$ cat src/rtl/l2_request_scheduler.sv
`default_nettype none
// ============================================================================
// Module      : l2_request_scheduler
// Description : Shares one L2 port between the L1 icache and dcache. The
//               dcache is preferred, and a starvation counter bounds the
//               icache wait. Optional performance counters are built when
//               ARB_PERF_CNT_EN is defined.
// Revision    : 1.0 - initial release
// ============================================================================
module l2_request_scheduler #(
    parameter int ADDR_W     = 16,
    parameter int LINE_W     = 128,
    parameter int STARVE_MAX = 4
) (
    input  logic              clk,
    input  logic              rst_n,
    input  logic              icache_read,
    input  logic [ADDR_W-1:0] icache_address,
    output logic [LINE_W-1:0] icache_rdata,
    output logic              icache_resp,
    input  logic              dcache_read,
    input  logic              dcache_write,
    input  logic [ADDR_W-1:0] dcache_address,
    input  logic [LINE_W-1:0] dcache_wdata,
    output logic [LINE_W-1:0] dcache_rdata,
    output logic              dcache_resp,
    output logic [ADDR_W-1:0] l2cache_address,
    output logic [LINE_W-1:0] l2cache_wdata,
    output logic              l2_read,
    output logic              l2_write,
    input  logic [LINE_W-1:0] l2cache_rdata,
    input  logic              l2_resp,
    output logic [31:0]       perf_igrant,
    output logic [31:0]       perf_dgrant,
    output logic [31:0]       perf_wait
);

    typedef enum logic [1:0] {
        ST_IDLE = 2'd0,
        ST_BUSY = 2'd1,
        ST_DONE = 2'd2
    } state_t;

    localparam logic [3:0] c_STARVE_MAX = 4'(STARVE_MAX);
    localparam logic [3:0] c_STARVE_SAT = 4'hF;

    state_t            state_q;
    logic              owner_dc_q;
    logic [3:0]        starve_q;
    logic [3:0]        starve_d;
    logic [ADDR_W-1:0] addr_q;
    logic [LINE_W-1:0] wdata_q;
    logic [LINE_W-1:0] irdata_q;
    logic [LINE_W-1:0] drdata_q;
    logic              l2_read_q;
    logic              l2_write_q;
    logic              iresp_q;
    logic              dresp_q;

    logic w_dreq;
    logic w_any;
    logic w_dgrant;
    logic w_dwrite;

    assign w_dreq   = dcache_read | dcache_write;
    assign w_any    = w_dreq | icache_read;
    assign w_dgrant = w_dreq & ((starve_q < c_STARVE_MAX) | ~icache_read);
    // A simultaneous read and write from the dcache is serviced as the write.
    assign w_dwrite = w_dgrant & dcache_write;

    always_comb begin
        starve_d = 4'd0;
        if (w_dgrant && icache_read) begin
            starve_d = (starve_q == c_STARVE_SAT) ? c_STARVE_SAT : starve_q + 4'd1;
        end
    end

    always_ff @(posedge clk) begin
        if (!rst_n) begin
            state_q    <= ST_IDLE;
            owner_dc_q <= 1'b0;
            starve_q   <= 4'd0;
            addr_q     <= '0;
            wdata_q    <= '0;
            irdata_q   <= '0;
            drdata_q   <= '0;
            l2_read_q  <= 1'b0;
            l2_write_q <= 1'b0;
            iresp_q    <= 1'b0;
            dresp_q    <= 1'b0;
        end else begin
            case (state_q)
                ST_IDLE: begin
                    iresp_q <= 1'b0;
                    dresp_q <= 1'b0;
                    if (w_any) begin
                        owner_dc_q <= w_dgrant;
                        addr_q     <= w_dgrant ? dcache_address : icache_address;
                        if (w_dwrite) begin
                            wdata_q <= dcache_wdata;
                        end
                        l2_write_q <= w_dwrite;
                        l2_read_q  <= ~w_dwrite;
                        starve_q   <= starve_d;
                        state_q    <= ST_BUSY;
                    end
                end
                ST_BUSY: begin
                    if (l2_resp) begin
                        if (!l2_write_q) begin
                            if (owner_dc_q) begin
                                drdata_q <= l2cache_rdata;
                            end else begin
                                irdata_q <= l2cache_rdata;
                            end
                        end
                        l2_read_q  <= 1'b0;
                        l2_write_q <= 1'b0;
                        iresp_q    <= ~owner_dc_q;
                        dresp_q    <= owner_dc_q;
                        state_q    <= ST_DONE;
                    end
                end
                ST_DONE: begin
                    iresp_q <= 1'b0;
                    dresp_q <= 1'b0;
                    state_q <= ST_IDLE;
                end
                default: begin
                    state_q <= ST_IDLE;
                end
            endcase
        end
    end

    assign icache_rdata    = irdata_q;
    assign icache_resp     = iresp_q;
    assign dcache_rdata    = drdata_q;
    assign dcache_resp     = dresp_q;
    assign l2cache_address = addr_q;
    assign l2cache_wdata   = wdata_q;
    assign l2_read         = l2_read_q;
    assign l2_write        = l2_write_q;

`ifdef ARB_PERF_CNT_EN
    logic [31:0] perf_igrant_q;
    logic [31:0] perf_dgrant_q;
    logic [31:0] perf_wait_q;
    logic        w_grant;
    logic        w_wait;

    assign w_grant = (state_q == ST_IDLE) & w_any;
    assign w_wait  = (state_q != ST_IDLE) & w_any;

    always_ff @(posedge clk) begin
        if (!rst_n) begin
            perf_igrant_q <= 32'd0;
            perf_dgrant_q <= 32'd0;
            perf_wait_q   <= 32'd0;
        end else begin
            if (w_grant && !w_dgrant && perf_igrant_q != 32'hFFFF_FFFF) begin
                perf_igrant_q <= perf_igrant_q + 32'd1;
            end
            if (w_grant && w_dgrant && perf_dgrant_q != 32'hFFFF_FFFF) begin
                perf_dgrant_q <= perf_dgrant_q + 32'd1;
            end
            if (w_wait && perf_wait_q != 32'hFFFF_FFFF) begin
                perf_wait_q <= perf_wait_q + 32'd1;
            end
        end
    end

    assign perf_igrant = perf_igrant_q;
    assign perf_dgrant = perf_dgrant_q;
    assign perf_wait   = perf_wait_q;
`else
    assign perf_igrant = 32'd0;
    assign perf_dgrant = 32'd0;
    assign perf_wait   = 32'd0;
`endif

endmodule
`default_nettype wire

$ cat config.mk
export PLATFORM = asap7
export DESIGN_NAME = l2_request_scheduler
export DESIGN_NICKNAME = d
export VERILOG_FILES = /design/src/rtl/l2_request_scheduler.sv
export SDC_FILE = /design/constraint.sdc
export NUM_CORES = 1
export LEC_CHECK = 0
export ABC_CLOCK_PERIOD_IN_PS = 546
export BUFFER_PORTS_ARGS = -buffer_cell BUFx2_ASAP7_75t_R
export CORE_MARGIN = 2.5
export CORE_UTILIZATION = 45
export CORNER = WC
export DETAILED_ROUTE_END_ITERATION = 10
export PLACE_DENSITY = 0.8
export SETUP_SLACK_MARGIN = 10.0
export SYNTH_ARGS = -nofsm -noshare
export SYNTH_HDL_FRONTEND = slang
export SYNTH_SLANG_ARGS = --single-unit
$ cat constraint.sdc
# times in ps, capacitances in fF
create_clock -name clk -period 546 [get_ports clk]
set_clock_uncertainty 15 [all_clocks]
set_input_delay 81.9 -clock clk [delete_from_list [all_inputs] [get_ports clk]]
set_output_delay 81.9 -clock clk [all_outputs]
set_load 0.5 [all_outputs]
$ cat asap7_excerpts/config.mk
# From asap7/config.mk (excerpt)
# A value set with ?= is a default, which the design's own settings replace.
export DONT_USE_CELLS          = *x1p*_ASAP7* *xp*_ASAP7*
export DONT_USE_CELLS          += SDF* ICG*
export IO_PLACER_H             ?= M4
export IO_PLACER_V             ?= M5
export MIN_ROUTING_LAYER       ?= M2
export MIN_CLK_ROUTING_LAYER   ?= M4
export MAX_ROUTING_LAYER       ?= M7
$ cat asap7_excerpts/tech.lef
# From asap7/lef/asap7_tech_1x_201209.lef (excerpt)
LAYER M1
  TYPE ROUTING ;
  DIRECTION VERTICAL ;
  PITCH 0.036 ;
  WIDTH 0.018 ;
END M1
LAYER M2
  TYPE ROUTING ;
  DIRECTION HORIZONTAL ;
  WIDTH 0.018 ;
  PITCH 0.045 0.036 ;
END M2
LAYER M3
  TYPE ROUTING ;
  DIRECTION VERTICAL ;
  PITCH 0.036 ;
  WIDTH 0.018 ;
END M3
LAYER M4
  TYPE ROUTING ;
  DIRECTION HORIZONTAL ;
  PITCH 0.048 ;
  WIDTH 0.024 ;
END M4
LAYER M5
  TYPE ROUTING ;
  DIRECTION VERTICAL ;
  PITCH 0.048 ;
  WIDTH 0.024 ;
END M5
LAYER M6
  TYPE ROUTING ;
  DIRECTION HORIZONTAL ;
  PITCH 0.064 ;
  WIDTH 0.032 ;
END M6
LAYER M7
  TYPE ROUTING ;
  DIRECTION VERTICAL ;
  PITCH 0.064 ;
  WIDTH 0.032 ;
  TYPE ROUTING ;
  DIRECTION VERTICAL ;
END M7
# From asap7/lef/asap7sc7p5t_28_R_1x_220121a.lef (excerpt)
SITE asap7sc7p5t
  CLASS CORE ;
  SIZE 0.054 BY 0.270 ;
END asap7sc7p5t
$ cat asap7_excerpts/setRC.tcl
# From asap7/setRC.tcl (excerpt)
# Resistance in kohm and capacitance in fF, per um of wire. Final timing uses extracted values instead.
set_layer_rc -layer M2 -resistance 4.62311E-02 -capacitance 1.84542E-01
set_layer_rc -layer M3 -resistance 3.63251E-02 -capacitance 1.53955E-01
set_layer_rc -layer M4 -resistance 2.03083E-02 -capacitance 1.89434E-01
set_layer_rc -layer M5 -resistance 1.93005E-02 -capacitance 1.71593E-01
set_layer_rc -layer M6 -resistance 1.18619E-02 -capacitance 1.76146E-01
set_layer_rc -layer M7 -resistance 1.25311E-02 -capacitance 1.47030E-01
set_wire_rc -signal -resistance 3.23151E-02 -capacitance 1.73323E-01
set_wire_rc -clock -resistance 5.13971E-02 -capacitance 1.44549E-01
$ cat asap7_excerpts/cells.lib
/* An excerpt, not the whole library; the values are those that the flow read. Cells: for some kinds
   of gate, the type with the most instances after synthesis of the first run. It also covers part
   of the worst setup path after synthesis of the first run. Some of that path's arcs have their
   delay table, in full. Further tables are examples, with their first few index points only. Units
   and nominal conditions, the same in each file, are given once. Everything else is left out. */
/* asap7/lib/NLDM/asap7sc7p5t_INVBUF_RVT_SS_nldm_220122.lib.gz */
library (asap7sc7p5t_INVBUF_RVT_SS_nldm_211120) {
  delay_model : table_lookup;
  capacitive_load_unit (1,ff);
  leakage_power_unit : "1pW";
  time_unit : "1ps";
  voltage_unit : "1V";
  nom_temperature : 100;
  nom_voltage : 0.63;
  operating_conditions (PVT_0P63V_100C) {
    process : 1;
    temperature : 100;
    voltage : 0.63;
  }
  lu_table_template (delay_template_7x7_x1) {
    variable_1 : input_net_transition;
    variable_2 : total_output_net_capacitance;
  }
  cell (BUFx2_ASAP7_75t_R) {
    area : 0.0729;
    leakage_power () {
      value : 1885.9;
    }
    pin (Y) {
      direction : output;
      function : "A";
    }
    pin (A) {
      direction : input;
      capacitance : 0.5065;
      rise_capacitance : 0.5065;
      fall_capacitance : 0.506375;
    }
  }
  cell (INVx1_ASAP7_75t_R) {
    area : 0.04374;
    leakage_power () {
      value : 707.158;
    }
    pin (Y) {
      direction : output;
      function : "!A";
    }
    pin (A) {
      direction : input;
      capacitance : 0.578766;
      rise_capacitance : 0.578766;
      fall_capacitance : 0.578112;
    }
  }
  cell (INVx2_ASAP7_75t_R) {
    area : 0.05832;
    pin (Y) {
      direction : output;
      function : "!A";
      timing () {
        related_pin : "A";
        timing_sense : negative_unate;
        timing_type : combinational;
        cell_fall (delay_template_7x7_x1) {
          index_1 ("5, 10, 20, 40, 80, 160, 320");
          index_2 ("1.44, 2.88, 5.76, 11.52, 23.04, 46.08, 92.16");
          values ( \
            "7.64839, 11.1772, 18.1694, 32.1173, 59.9632, 115.725, 227.122", \
            "9.46342, 13.0007, 20.0403, 33.9318, 61.8148, 117.44, 228.859", \
            "12.669, 16.7959, 23.8112, 37.7325, 65.6073, 121.241, 232.515", \
            "17.0873, 22.8326, 31.5101, 45.5291, 73.4547, 129.268, 240.304", \
            "23.0666, 31.2309, 43.3065, 60.842, 88.9141, 143.928, 254.577", \
            "31.041, 42.288, 59.2652, 84.1483, 119.386, 175.811, 286.956", \
            "41.5641, 57.5085, 81.2322, 115.708, 165.692, 236.708, 349.171" \
          );
        }
      }
    }
    pin (A) {
      direction : input;
      capacitance : 1.10936;
      rise_capacitance : 1.10936;
      fall_capacitance : 1.10765;
    }
  }
}
/* asap7/lib/NLDM/asap7sc7p5t_OA_RVT_SS_nldm_211120.lib.gz */
library (asap7sc7p5t_OA_RVT_SS_nldm_211120) {
  cell (OA211x2_ASAP7_75t_R) {
    area : 0.11664;
    leakage_power () {
      value : 2244.72;
    }
    pin (Y) {
      direction : output;
      function : "(A1 * B * C) + (A2 * B * C)";
    }
    pin (A1) {
      direction : input;
      capacitance : 0.452518;
      rise_capacitance : 0.450054;
      fall_capacitance : 0.452518;
    }
    pin (A2) {
      direction : input;
      capacitance : 0.481403;
      rise_capacitance : 0.481403;
      fall_capacitance : 0.480953;
    }
    pin (B) {
      direction : input;
      capacitance : 0.364942;
      rise_capacitance : 0.364942;
      fall_capacitance : 0.359935;
    }
    pin (C) {
      direction : input;
      capacitance : 0.375156;
      rise_capacitance : 0.375156;
      fall_capacitance : 0.368269;
    }
  }
}
/* asap7/lib/NLDM/asap7sc7p5t_SEQ_RVT_SS_nldm_220123.lib */
library (asap7sc7p5t_SEQ_RVT_SS_nldm_220123) {
  power_lut_template (passive_power_template_7x1) {
    variable_1 : input_transition_time;
  }
  cell (DFFHQNx1_ASAP7_75t_R) {
    area : 0.2916;
    leakage_power () {
      value : 3148.24;
    }
    pin (QN) {
      direction : output;
      function : "IQN";
    }
    pin (CLK) {
      direction : input;
      capacitance : 0.446638;
      rise_capacitance : 0.446567;
      fall_capacitance : 0.446638;
      internal_power () {
        when : "(!D * !QN)";
        fall_power (passive_power_template_7x1) {
          index_1 ("5, 10");
          values ( \
            "0.451302, 0.449199" \
          );
        }
      }
    }
    pin (D) {
      direction : input;
      capacitance : 0.524726;
      rise_capacitance : 0.524726;
      fall_capacitance : 0.518657;
    }
    ff (IQN,IQNN) {
      clocked_on : "CLK";
      next_state : "!D";
    }
  }
}
/* asap7/lib/NLDM/asap7sc7p5t_SIMPLE_RVT_SS_nldm_211120.lib.gz */
library (asap7sc7p5t_SIMPLE_RVT_SS_nldm_211120) {
  lu_table_template (delay_template_7x7_x1) {
    variable_1 : input_net_transition;
    variable_2 : total_output_net_capacitance;
  }
  cell (NAND2x1_ASAP7_75t_R) {
    area : 0.08748;
    leakage_power () {
      value : 1019.9;
    }
    pin (Y) {
      direction : output;
      function : "(!A) + (!B)";
    }
    pin (A) {
      direction : input;
      capacitance : 0.924899;
      rise_capacitance : 0.924899;
      fall_capacitance : 0.89242;
    }
    pin (B) {
      direction : input;
      capacitance : 0.924444;
      rise_capacitance : 0.924352;
      fall_capacitance : 0.924444;
    }
  }
  cell (OR5x1_ASAP7_75t_R) {
    area : 0.11664;
    pin (Y) {
      direction : output;
      function : "(A) + (B) + (C) + (D) + (E)";
      timing () {
        related_pin : "C";
        timing_sense : positive_unate;
        timing_type : combinational;
        cell_fall (delay_template_7x7_x1) {
          index_1 ("5, 10, 20, 40, 80, 160, 320");
          index_2 ("0.72, 1.44, 2.88, 5.76, 11.52, 23.04, 46.08");
          values ( \
            "67.2311, 74.3255, 85.5181, 103.583, 134.48, 191.606, 303.324", \
            "68.2751, 75.3588, 86.5638, 104.606, 135.54, 192.641, 304.344", \
            "70.1291, 77.1945, 88.3659, 106.487, 137.389, 194.478, 306.2", \
            "73.5133, 80.5999, 91.7795, 109.844, 140.758, 197.896, 309.604", \
            "80.0134, 87.1486, 98.3086, 116.329, 147.309, 204.452, 316.158", \
            "89.2119, 96.6654, 108.36, 126.848, 158.507, 215.865, 327.598", \
            "103.04, 110.902, 123.088, 142.452, 174.522, 232.659, 344.902" \
          );
        }
      }
    }
    pin (A) {
      direction : input;
      capacitance : 0.483058;
      rise_capacitance : 0.483058;
      fall_capacitance : 0.480976;
    }
    pin (B) {
      direction : input;
      capacitance : 0.434739;
      rise_capacitance : 0.428503;
      fall_capacitance : 0.434739;
    }
    pin (C) {
      direction : input;
      capacitance : 0.433194;
      rise_capacitance : 0.425076;
      fall_capacitance : 0.433194;
    }
    pin (D) {
      direction : input;
      capacitance : 0.434474;
      rise_capacitance : 0.424912;
      fall_capacitance : 0.434474;
    }
    pin (E) {
      direction : input;
      capacitance : 0.47167;
      rise_capacitance : 0.461119;
      fall_capacitance : 0.47167;
    }
  }
}
# Use of the excerpt's cells after synthesis of the first run
# cell_type n total_area_um2
set synth_cell_usage {}
lappend synth_cell_usage {DFFHQNx1 410 119.556}
lappend synth_cell_usage {INVx1 409 17.890}
lappend synth_cell_usage {OA211x2 388 45.256}
lappend synth_cell_usage {NAND2x1 386 33.767}
lappend synth_cell_usage {BUFx2 306 22.307}
lappend synth_cell_usage {INVx2 3 0.175}
lappend synth_cell_usage {OR5x1 2 0.233}
lappend synth_cell_usage {{other types (15)} 405 56.031}
lappend synth_cell_usage {{all cells} 2309 295.216}

# Slew, load and delay along the worst setup path after synthesis of the first run
# OpenSTA, ideal clock, no wires.
dict set report synth_path_start {
  path_kind {reg2reg}
  launch_clock_arrival_ps 0.0
}
# cell_type arc edges input_transition_ps fanout load_fF cell_delay_ps t_out_ps
set synth_arcs {}
lappend synth_arcs {DFFHQNx1 {CLK to QN} {rise to rise} 0.0 5 3.20 89.6 89.6}
lappend synth_arcs {INVx2 {A to Y} {rise to fall} 63.1 4 1.77 22.2 111.8}
lappend synth_arcs {OR5x1 {C to Y} {fall to fall} 23.3 1 1.12 74.6 186.3}
lappend synth_arcs {BUFx6f {A to Y} {fall to fall} 30.7 4 7.03 37.1 223.5}
lappend synth_arcs {BUFx12f {A to Y} {fall to fall} 19.4 10 21.75 37.5 260.9}
lappend synth_arcs {BUFx12f {A to Y} {fall to fall} 27.0 10 9.24 33.6 294.5}
lappend synth_arcs {NAND2x1 {B to Y} {fall to rise} 16.1 1 0.36 13.8 308.3}
lappend synth_arcs {OA211x2 {B to Y} {rise to rise} 23.3 1 1.12 42.3 350.6}
lappend synth_arcs {BUFx6f {A to Y} {rise to rise} 20.4 1 0.52 23.1 373.7}
dict set report synth_path_end {
  arrival_ps 373.7
  t_required_ps 504.2
  setup_slack_ps 130.4
}

==> impl_metrics.csv, run 1 <==
group,metric,value,unit
clock_network,htreeDepth,1,
clock_network,clk_root_buffer_cell,"BUFx8",
cells_and_area,fillers,2575,
die,dieWidth,30.6,um
worst_setup_path,r2r_setup_slack,66,ps
synthesis,synth_cell_types,22,
synthesis,ys_async_sr_fraction,0,%
power,p_leak,4.46,uW
die,initial_core_util,45.5,%
worst_setup_path,worst_setup_path_end_kind,"register",
timing,rsz0062_at_grt,"false",
clock_network,clock_sinks,410,
power,p_total,1630,uW
timing,finalHoldViolCount,0,
routing,wl_m2,2580,um
timing,finalMaxSlewViolations,0,
worst_setup_path,reg2reg_from,"state_q[1]$_SDFFE_PN0P_",
worst_setup_path,cp_data_arrival_time,568,ps
routing,drtAntennaViolNets,0,
cells_and_area,areaGrowthSynthToFinish,12.9,%
clock_network,clock_latency,136,ps
timing,timing.fmax,2.08,GHz
routing,wl_m4,1590,um
synthesis,syn_inst,2309,
power,peakVddDrop,2.63,mV
synthesis,synth.avg_cell_area,0.128,um^2
cells_and_area,drive_gt1_share,55.7,%
timing,post-route-period-util,87.9,%
routing,firstDrtPassIters,4,
outcome,status,"complete, no violations",
timing,worst_pin_slew,218,ps
clock_network,cts_tree,"done",
timing,setup_slack,66.2,ps
cells_and_area,n_antenna_cell,0,
cells_and_area,fin_nets,3294,
die,ios,794,
synthesis,yosys_warnings,1,
routing,drcViolationCount,0,
min_path,hold_path_class,"in -> reg",
worst_setup_path,cp-endpoint,"dcache_rdata[98]$_SDFFE_PN0P_",
cells_and_area,seqCellArea,120,um^2
worst_setup_path,r2r_cells,6,
flow_run,drv_cap,0,
power,p_per_area,4900,nW/um^2
global_route,grt_overflow,0,
routing,vias_per_cell,6.47,
die,rows,94,
routing,wl_m3,3600,um
synthesis,synth_top_area_cell,"DFFHQNx1",
placed_design,dp_hpwl,6060,um
die,die_area,937,um^2
worst_setup_path,r2r-end,"dcache_rdata[98]$_SDFFE_PN0P_",
global_route,grt_max_degree,109,
synthesis,synth-seq-area-share,40.5,%
synthesis,ys_ff_latch,410,
timing,setup_viol,0,
routing,wl_per_cell,2.57,um
synthesis,ys.flop_type,"DFFHQNx1",
synthesis,syn-cell-area,295,um^2
global_route,grt_pass1_wl,11900,um
timing,layout_min_cycle_time,480,ps
placed_design,place_congestion,0.569,
placed_design,post-place-ws,66.0,ps
die,die_y,30.6,um
worst_setup_path,critPathRequiredTime,634,ps
synthesis,synth.area.top_cells,"DFFHQNx1 (40%), OA211x2 (15%), BUFx6f (13%)",
worst_setup_path,start_kind,"register",
clock_network,clk_pin_slew,25,ps
synthesis,yosysTopAreaCellShare,40.5,%
routing,vias,21000,
timing,relSlewSlack,31.9,%
timing,tns,0,ps
worst_setup_path,cp-startpoint,"state_q[1]$_SDFFE_PN0P_",
die,core,648,um^2
placed_design,port_buffers,697,
cells_and_area,multi_input_area,88.2,um^2
global_route,grt_pass1_vias,19600,
routing,wl,8340,um
worst_setup_path,crit_type,"reg -> reg",
clock_network,clock_path_buffers,3,
clock_network,cts_inserted_buffers,23,
worst_setup_path,crit_fanout,32,
global_route,grt_usage,10.1,%
routing,drt_iter0_markers,599,
routing by layer:
metal / GRT usage, % / share of wire, % / vias to the layer above
M2: 19.5 / 31 / 10600
M7: 0 / 0 / -
M3: 18.9 / 43 / 1920
M1: - / - / 8050
M4: 7.64 / 19 / 427
M5: 3.64 / 6.9 / 4
M6: 0 / 0 / 0
flip-flops by register name (all words and copies together) (netlist names):
signal	count
dcache_rdata	128
dcache_resp	1
icache_rdata	128
icache_resp	1
l2_read	1
l2_write	1
l2cache_address	16
l2cache_wdata	128
owner_dc_q	1
starve_q	3
state_q	2
cell type report:
cell class	count	area share (%)
tap	236	2.06
inverter	412	5.42
clock buffer	36	2.57
tie	96	1.26
timing repair buffer	1188	26.3
clock inverter	4	0.0875
multi-input combinational	869	26.4
sequential	410	35.9
report_power, final:
part	internal, uW	total (uW)	switching [uW]	leakage (uW)
Sequential	775	812	35.4	1.09
Combinational	185	330	142	3.18
Clock	254	490	237	0.183
kinds of logic after synthesis:
family          Yosys count  synth area share [%]
simple gates            419                  12.4
buf+inv                1029                  29.6
flops                   410                  40.5
compound gates          450                  17.4
other cells               1                0.0148
critical path, stage by stage, from the launching register on:
cell	delay, ps
DFFHQNx1	101
INVx2	25
OR5x1	77
BUFx6f	42
BUFx3	80
NAND2x1	36
OA211x2	46
placed cells by master (no fill, tap or decap), drive strengths merged:
cell type,n
AND2,21
AND3,5
AND4,1
AO21,19
AOI21,3
BUF,1224
DFFHQN,410
INV,416
NAND2,386
OA21,36
OA211,388
OAI21,4
OR2,2
OR3,1
OR4,1
OR5,2
TIELO,96
stage by stage:
step / std cells / utilization, % / cell area, um^2 / hold slack, ps
floorplan: 2404 / - / 299 / 82.6
global placement: 2760 / 45.0 / 292 / 84.7
detailed placement: 2760 / 45.0 / 292 / 87.2
CTS: 3249 / 51.4 / 333 / 0.0273
global route: 3251 / 51.4 / 333 / 0.0645
finish: 3251 / 51.4 / 333 / 8.69
worst min-delay path by stage:
stage / start / endpoint / cells past startpoint
2_1_floorplan: l2_read$_SDFFE_PN0P_ / l2_read$_SDFFE_PN0P_ / 2
3_3_place_gp: l2_read$_SDFFE_PN0P_ / l2_read$_SDFFE_PN0P_ / 2
3_5_place_dp: l2_write$_SDFFE_PN0P_ / l2_write$_SDFFE_PN0P_ / 2
4_1_cts: l2cache_rdata[84] / dcache_rdata[84]$_SDFFE_PN0P_ / 3
5_1_grt: l2cache_rdata[24] / dcache_rdata[24]$_SDFFE_PN0P_ / 3
6_report: l2cache_rdata[102] / dcache_rdata[102]$_SDFFE_PN0P_ / 3
cells in the mapped netlist, types with 4 or more instances:
| library cell | count |
|---|---|
| DFFHQNx1 | 410 |
| INVx1 | 409 |
| OA211x2 | 388 |
| NAND2x1 | 386 |
| BUFx2 | 306 |
| BUFx6f | 262 |
| OA21x2 | 36 |
| BUFx12f | 26 |
| AND2x2 | 21 |
| BUFx3 | 21 |
| AO21x1 | 19 |
| AND3x1 | 5 |
| OAI21x1 | 4 |
repair_timing:
action	in CTS	in global routing
setup buffers	0	0
hold buffers	449	2
endpoints found under the hold margin	402	3
gates resized for setup	0	0
No activity file was read; power rests on OpenSTA's default activity.
==> run 2: changes to the inputs <==
ABC_CLOCK_PERIOD_IN_PS = 410   (was 546)
PLACE_DENSITY = 0.83   (was 0.8)
RECOVER_POWER = 100   (was unset)
clock period = 410 ps   (was 546 ps; I/O delays follow)
==> impl_metrics.csv, run 2 (same netlist as run 1, synthesis figures left out) <==
group,metric,value,unit
timing,layout_min_cycle_time,424,ps
clock_network,cts_inserted_buffers,23,
global_route,grt_max_degree,70,
clock_network,htreeDepth,1,
clock_network,clock_sinks,410,
power,p_leak,4.81,uW
cells_and_area,final_cell_mix,"BUFx2 (1335), INVx1 (410), DFFHQNx1 (410), OA211x2 (388), NAND2x1 (384)",
flow_run,drv_cap,0,
timing,setup_viol,115,
cells_and_area,fillers,2452,
routing,firstDrtPassIters,5,
routing,vias,23100,
timing,finalHoldViolCount,0,
global_route,grt_pass1_vias,21200,
clock_network,clk_root_buffer_cell,"BUFx8",
cells_and_area,fin_nets,3495,
routing,drcViolationCount,0,
routing,wl_per_cell,2.78,um
worst_setup_path,start_kind,"register",
routing,drt_iter0_markers,580,
worst_setup_path,cp_top_family,"buffers and inverters",
placed_design,dp_hpwl,6280,um
die,core,648,um^2
timing,tns,-534,ps
cells_and_area,drive_gt1_share,58.5,%
global_route,grt_overflow,0,
routing,vias_per_cell,6.68,
outcome,status,"finished, violations left",
global_route,grt_usage,11.0,%
cells_and_area,areaGrowthSynthToFinish,19.8,%
worst_setup_path,crit_slowest_cell,"DFFHQNx1",
worst_setup_path,cp_slowest_stage_delay,86,ps
routing,wl,9610,um
cells_and_area,n_antenna_cell,0,
clock_network,clock_path_buffers,3,
power,p_total,2280,uW
die,die_y,30.6,um
worst_setup_path,r2r_setup_slack,-14,ps
worst_setup_path,cp.buffers_inverters,3,
die,dieWidth,30.6,um
worst_setup_path,crit_fanout,20,
clock_network,clock_latency,137,ps
timing,post-route-period-util,104,%
timing,setup_slack,-14.5,ps
timing,worst_pin_slew,224,ps
timing,rsz0062_at_grt,"true",
routing,drtAntennaViolNets,0,
worst_setup_path,critPathRequiredTime,503,ps
cells_and_area,final_common_cell,"BUFx2",
worst_setup_path,worst_setup_path_end_kind,"register",
timing,timing.fmax,2.36,GHz
worst_setup_path,cp_data_arrival_time,517,ps
placed_design,place_congestion,0.583,
clock_network,cts_tree,"done",
power,peakVddDrop,3.15,mV
die,rows,94,
timing,whs,8.72,ps
placed_design,port_buffers,697,
min_path,hold_path_class,"in -> reg",
cells_and_area,fin_area,354,um^2
timing,relSlewSlack,30.1,%
die,initial_core_util,45.5,%
worst_setup_path,path_cells,"BUFx3 -> AND3x1 -> OAI21x1 -> BUFx10 -> BUFx12f -> NAND2x1 -> OA211x2",
placed_design,dp_cells,2787,
clock_network,clk_pin_slew,32,ps
placed_design,placed_area,295,um^2
global_route,grt_pass1_wl,12900,um
die,die_area,937,um^2
outcome,violations,"setup timing",
die,ios,794,
power,p_per_area,6460,nW/um^2
worst_setup_path,crit_type,"reg -> reg",
timing,finalMaxSlewViolations,0,
cells_and_area,instances_no_fill,3454,
run 2: repair_timing:
| item | in CTS | in global routing |
|---|---|---|
| resized for setup | 1 | 40 |
| hold buffers | 567 | 45 |
| cloned | 0 | 4 |
| setup buffers | 3 | 6 |
| setup endpoints to repair | 88 | 297 |
| pin swaps | 0 | 2 |
| endpoints found under the hold margin | 402 | 18 |
run 2: where the power goes:
| group | switching [uW] | total [uW] | leakage, uW | internal, uW |
|---|---|---|---|---|
| Combinational | 213 | 491 | 3.50 | 275 |
| Clock | 332 | 711 | 0.208 | 379 |
| Sequential | 48.7 | 1080 | 1.09 | 1030 |
| Total | 593 | 2280 | 4.81 | 1690 |
run 2: per-stage QoR:
stage | setup WS (ps) | utilization (%)
2_1_floorplan | 3.10 | -
3_3_place_gp | 4.36 | 45.5
3_5_place_dp | -1.08 | 45.5
4_1_cts | 3.29 | 53.6
5_1_grt | -23.3 | 54.6
6_report | -14.5 | 54.6
run 2: final cells by class:
class	instances	area [um^2]	share of cell area, %
Multi-Input combinational cell	869	88.3	24.9
Inverter	412	18.1	5.10
Timing Repair Buffer	1389	107	30.1
Sequential cell	410	120	33.8
Clock buffer	38	9.40	2.66
Tie cell	96	4.20	1.19
Clock inverter	4	0.919	0.260
Tap cell	236	6.88	1.95
run 2: routing by layer:
metal / GRT usage (%) / vias to the layer above / wire (um)
M7: 0 / - / 2
M6: 0 / 2 / 1
M5: 4.41 / 10 / 745
M4: 7.84 / 525 / 1740
M3: 21.7 / 2416 / 4390
M2: 20.0 / 11700 / 2730
M1: - / 8454 / -
run 2: tightest hold or removal path, stage by stage:
cell	delay, ps
BUFx2	23
BUFx2	27
BUFx2	27
OA211x2	46
run 2: path summary, 6_finish.rpt:
check | to | from | cells after the start
max | l2cache_wdata[42]$_SDFFE_PN0P_ | state_q[1]$_SDFFE_PN0P_ | 7
min | l2cache_wdata[74]$_SDFFE_PN0P_ | dcache_wdata[74] | 4
min reg2reg | l2_write$_SDFFE_PN0P_ | l2_write$_SDFFE_PN0P_ | 2
max reg2reg | l2cache_wdata[42]$_SDFFE_PN0P_ | state_q[1]$_SDFFE_PN0P_ | 7
==> run 3: changes to the inputs <==
ABC_CLOCK_PERIOD_IN_PS = 450   (was 410)
CORE_ASPECT_RATIO = 2   (was unset)
PLACE_DENSITY = 0.8   (was 0.83)
SKIP_LAST_GASP = 1   (was unset)
clock period = 450 ps   (was 410 ps; I/O delays follow)
==> impl_metrics.csv, run 3 (same netlist as run 1, synthesis figures left out) <==
group,metric,value,unit
cells_and_area,n_antenna_cell,0,
routing,wl_m3,3810,um
global_route,grt_overflow,0,
die,die_y,41.2,um
timing,post-route-period-util,96.1,%
placed_design,port_buffers,697,
worst_setup_path,worst_setup_path_end_kind,"register",
timing,finalMaxSlewViolations,0,
worst_setup_path,cp_slowest_stage_delay,99,ps
die,core,648,um^2
clock_network,cts_tree,"done",
routing,vias,22200,
clock_network,cts_inserted_buffers,21,
worst_setup_path,crit_type,"reg -> reg",
routing,wl_m4,2090,um
die,ios,794,
routing,vias_per_cell,6.55,
timing,setup_viol,0,
die,dieWidth,23.1,um
power,peakVddDrop,2.69,mV
die,rows,133,
clock_network,htreeDepth,1,
cells_and_area,fillers,2424,
global_route,grt_pass1_wl,12900,um
placed_design,place_congestion,0.595,
worst_setup_path,critPathRequiredTime,541,ps
routing,wl_per_cell,2.69,um
global_route,grt_max_degree,92,
clock_network,clock_sinks,410,
routing,wl,9130,um
worst_setup_path,path_cells,"INVx2 -> OR5x1 -> BUFx6f -> BUFx3 -> NAND2x1 -> OA211x2",
clock_network,clock_latency,132,ps
worst_setup_path,crit_slowest_cell,"DFFHQNx1",
routing,drcViolationCount,0,
timing,finalHoldViolCount,0,
cells_and_area,final_cell_mix,"BUFx2 (1268), INVx1 (410), DFFHQNx1 (410), OA211x2 (388), NAND2x1 (386)",
clock_network,clock_path_buffers,3,
cells_and_area,drive_gt1_share,57.2,%
cells_and_area,fin_nets,3410,
cells_and_area,areaGrowthSynthToFinish,16.6,%
power,p_leak,4.61,uW
timing,rsz0062_at_grt,"true",
timing,relSlewSlack,22.3,%
die,initial_core_util,45.6,%
worst_setup_path,start_kind,"register",
timing,layout_min_cycle_time,432,ps
timing,tns,0,ps
worst_setup_path,cp_data_arrival_time,523,ps
placed_design,dp_hpwl,6480,um
power,p_total,2000,uW
flow_run,drv_cap,0,
outcome,status,"complete, no violations",
clock_network,clk_root_buffer_cell,"BUFx8",
routing,wl_m2,2910,um
routing,firstDrtPassIters,4,
timing,whs,11.6,ps
timing,worst_pin_slew,249,ps
worst_setup_path,crit_fanout,16,
timing,timing.fmax,2.31,GHz
cells_and_area,final_common_cell,"BUFx2",
global_route,grt_pass1_vias,20500,
routing,drtAntennaViolNets,0,
global_route,grt_usage,10.9,%
power,p_per_area,5800,nW/um^2
min_path,hold_path_class,"in -> reg",
routing,drt_iter0_markers,621,
clock_network,clk_pin_slew,26,ps
die,die_area,953,um^2
[run 3: final timing paths]
path                                start                         endpoint  slack [ps]  cells past startpoint
setup / recovery  state_q[1]$_SDFFE_PN0P_    icache_rdata[26]$_SDFFE_PN0P_          18                      6
hold / removal          icache_address[5]  l2cache_address[5]$_SDFFE_PN0P_          12                      4
setup reg to reg  state_q[1]$_SDFFE_PN0P_    icache_rdata[26]$_SDFFE_PN0P_          18                      6
hold reg to reg     l2_write$_SDFFE_PN0P_            l2_write$_SDFFE_PN0P_          84                      2
[run 3: power by group]
part	switching [uW]	internal (uW)
registers	43.8	940
clock network	295	295
logic	184	235
total	523	1470
[run 3: repair_timing]
action	CTS	global route
gates resized for setup	0	8
setup endpoints to repair	0	142
setup buffers	0	2
hold endpoints to repair	402	1
hold buffers	548	1
[run 3: cell type report]
cell class	count	area [um^2]	area share, %
tie	96	4.20	1.22
timing repair buffer	1306	97.4	28.3
sequential	410	120	34.7
clock inverter	6	1.05	0.305
tap	266	7.76	2.25
multi-input combinational	869	88.2	25.6
clock buffer	30	7.89	2.29
inverter	412	18.1	5.25
[run 3: metrics by stage]
step | util, % | setup slack, ps | cell area [um^2] | instances
finish | 53.1 | 17.6 | 344 | 3395
global route | 53.1 | 5.21 | 344 | 3395
CTS | 53.1 | 14.2 | 344 | 3392
detailed placement | 45.6 | 18.3 | 295 | 2808
global placement | 45.6 | 27.7 | 295 | 2808
floorplan | - | 34.4 | 299 | 2404
[run 3: metal layers]
| metal | part of all wire (%) | GRT usage (%) |
|---|---|---|
| M2 | 32 | 21.8 |
| M3 | 42 | 19.7 |
| M4 | 23 | 9.85 |
| M5 | 3.5 | 2.47 |
| M6 | 0 | 0 |
| M7 | 0 | 0 |
[run 3: worst max-delay path: cells and delay by family, from the launching register on]
kind,cells,cell delay [ps]
simple gates,2,112
flops,1,99
buf+inv,3,125
compound gates,1,43
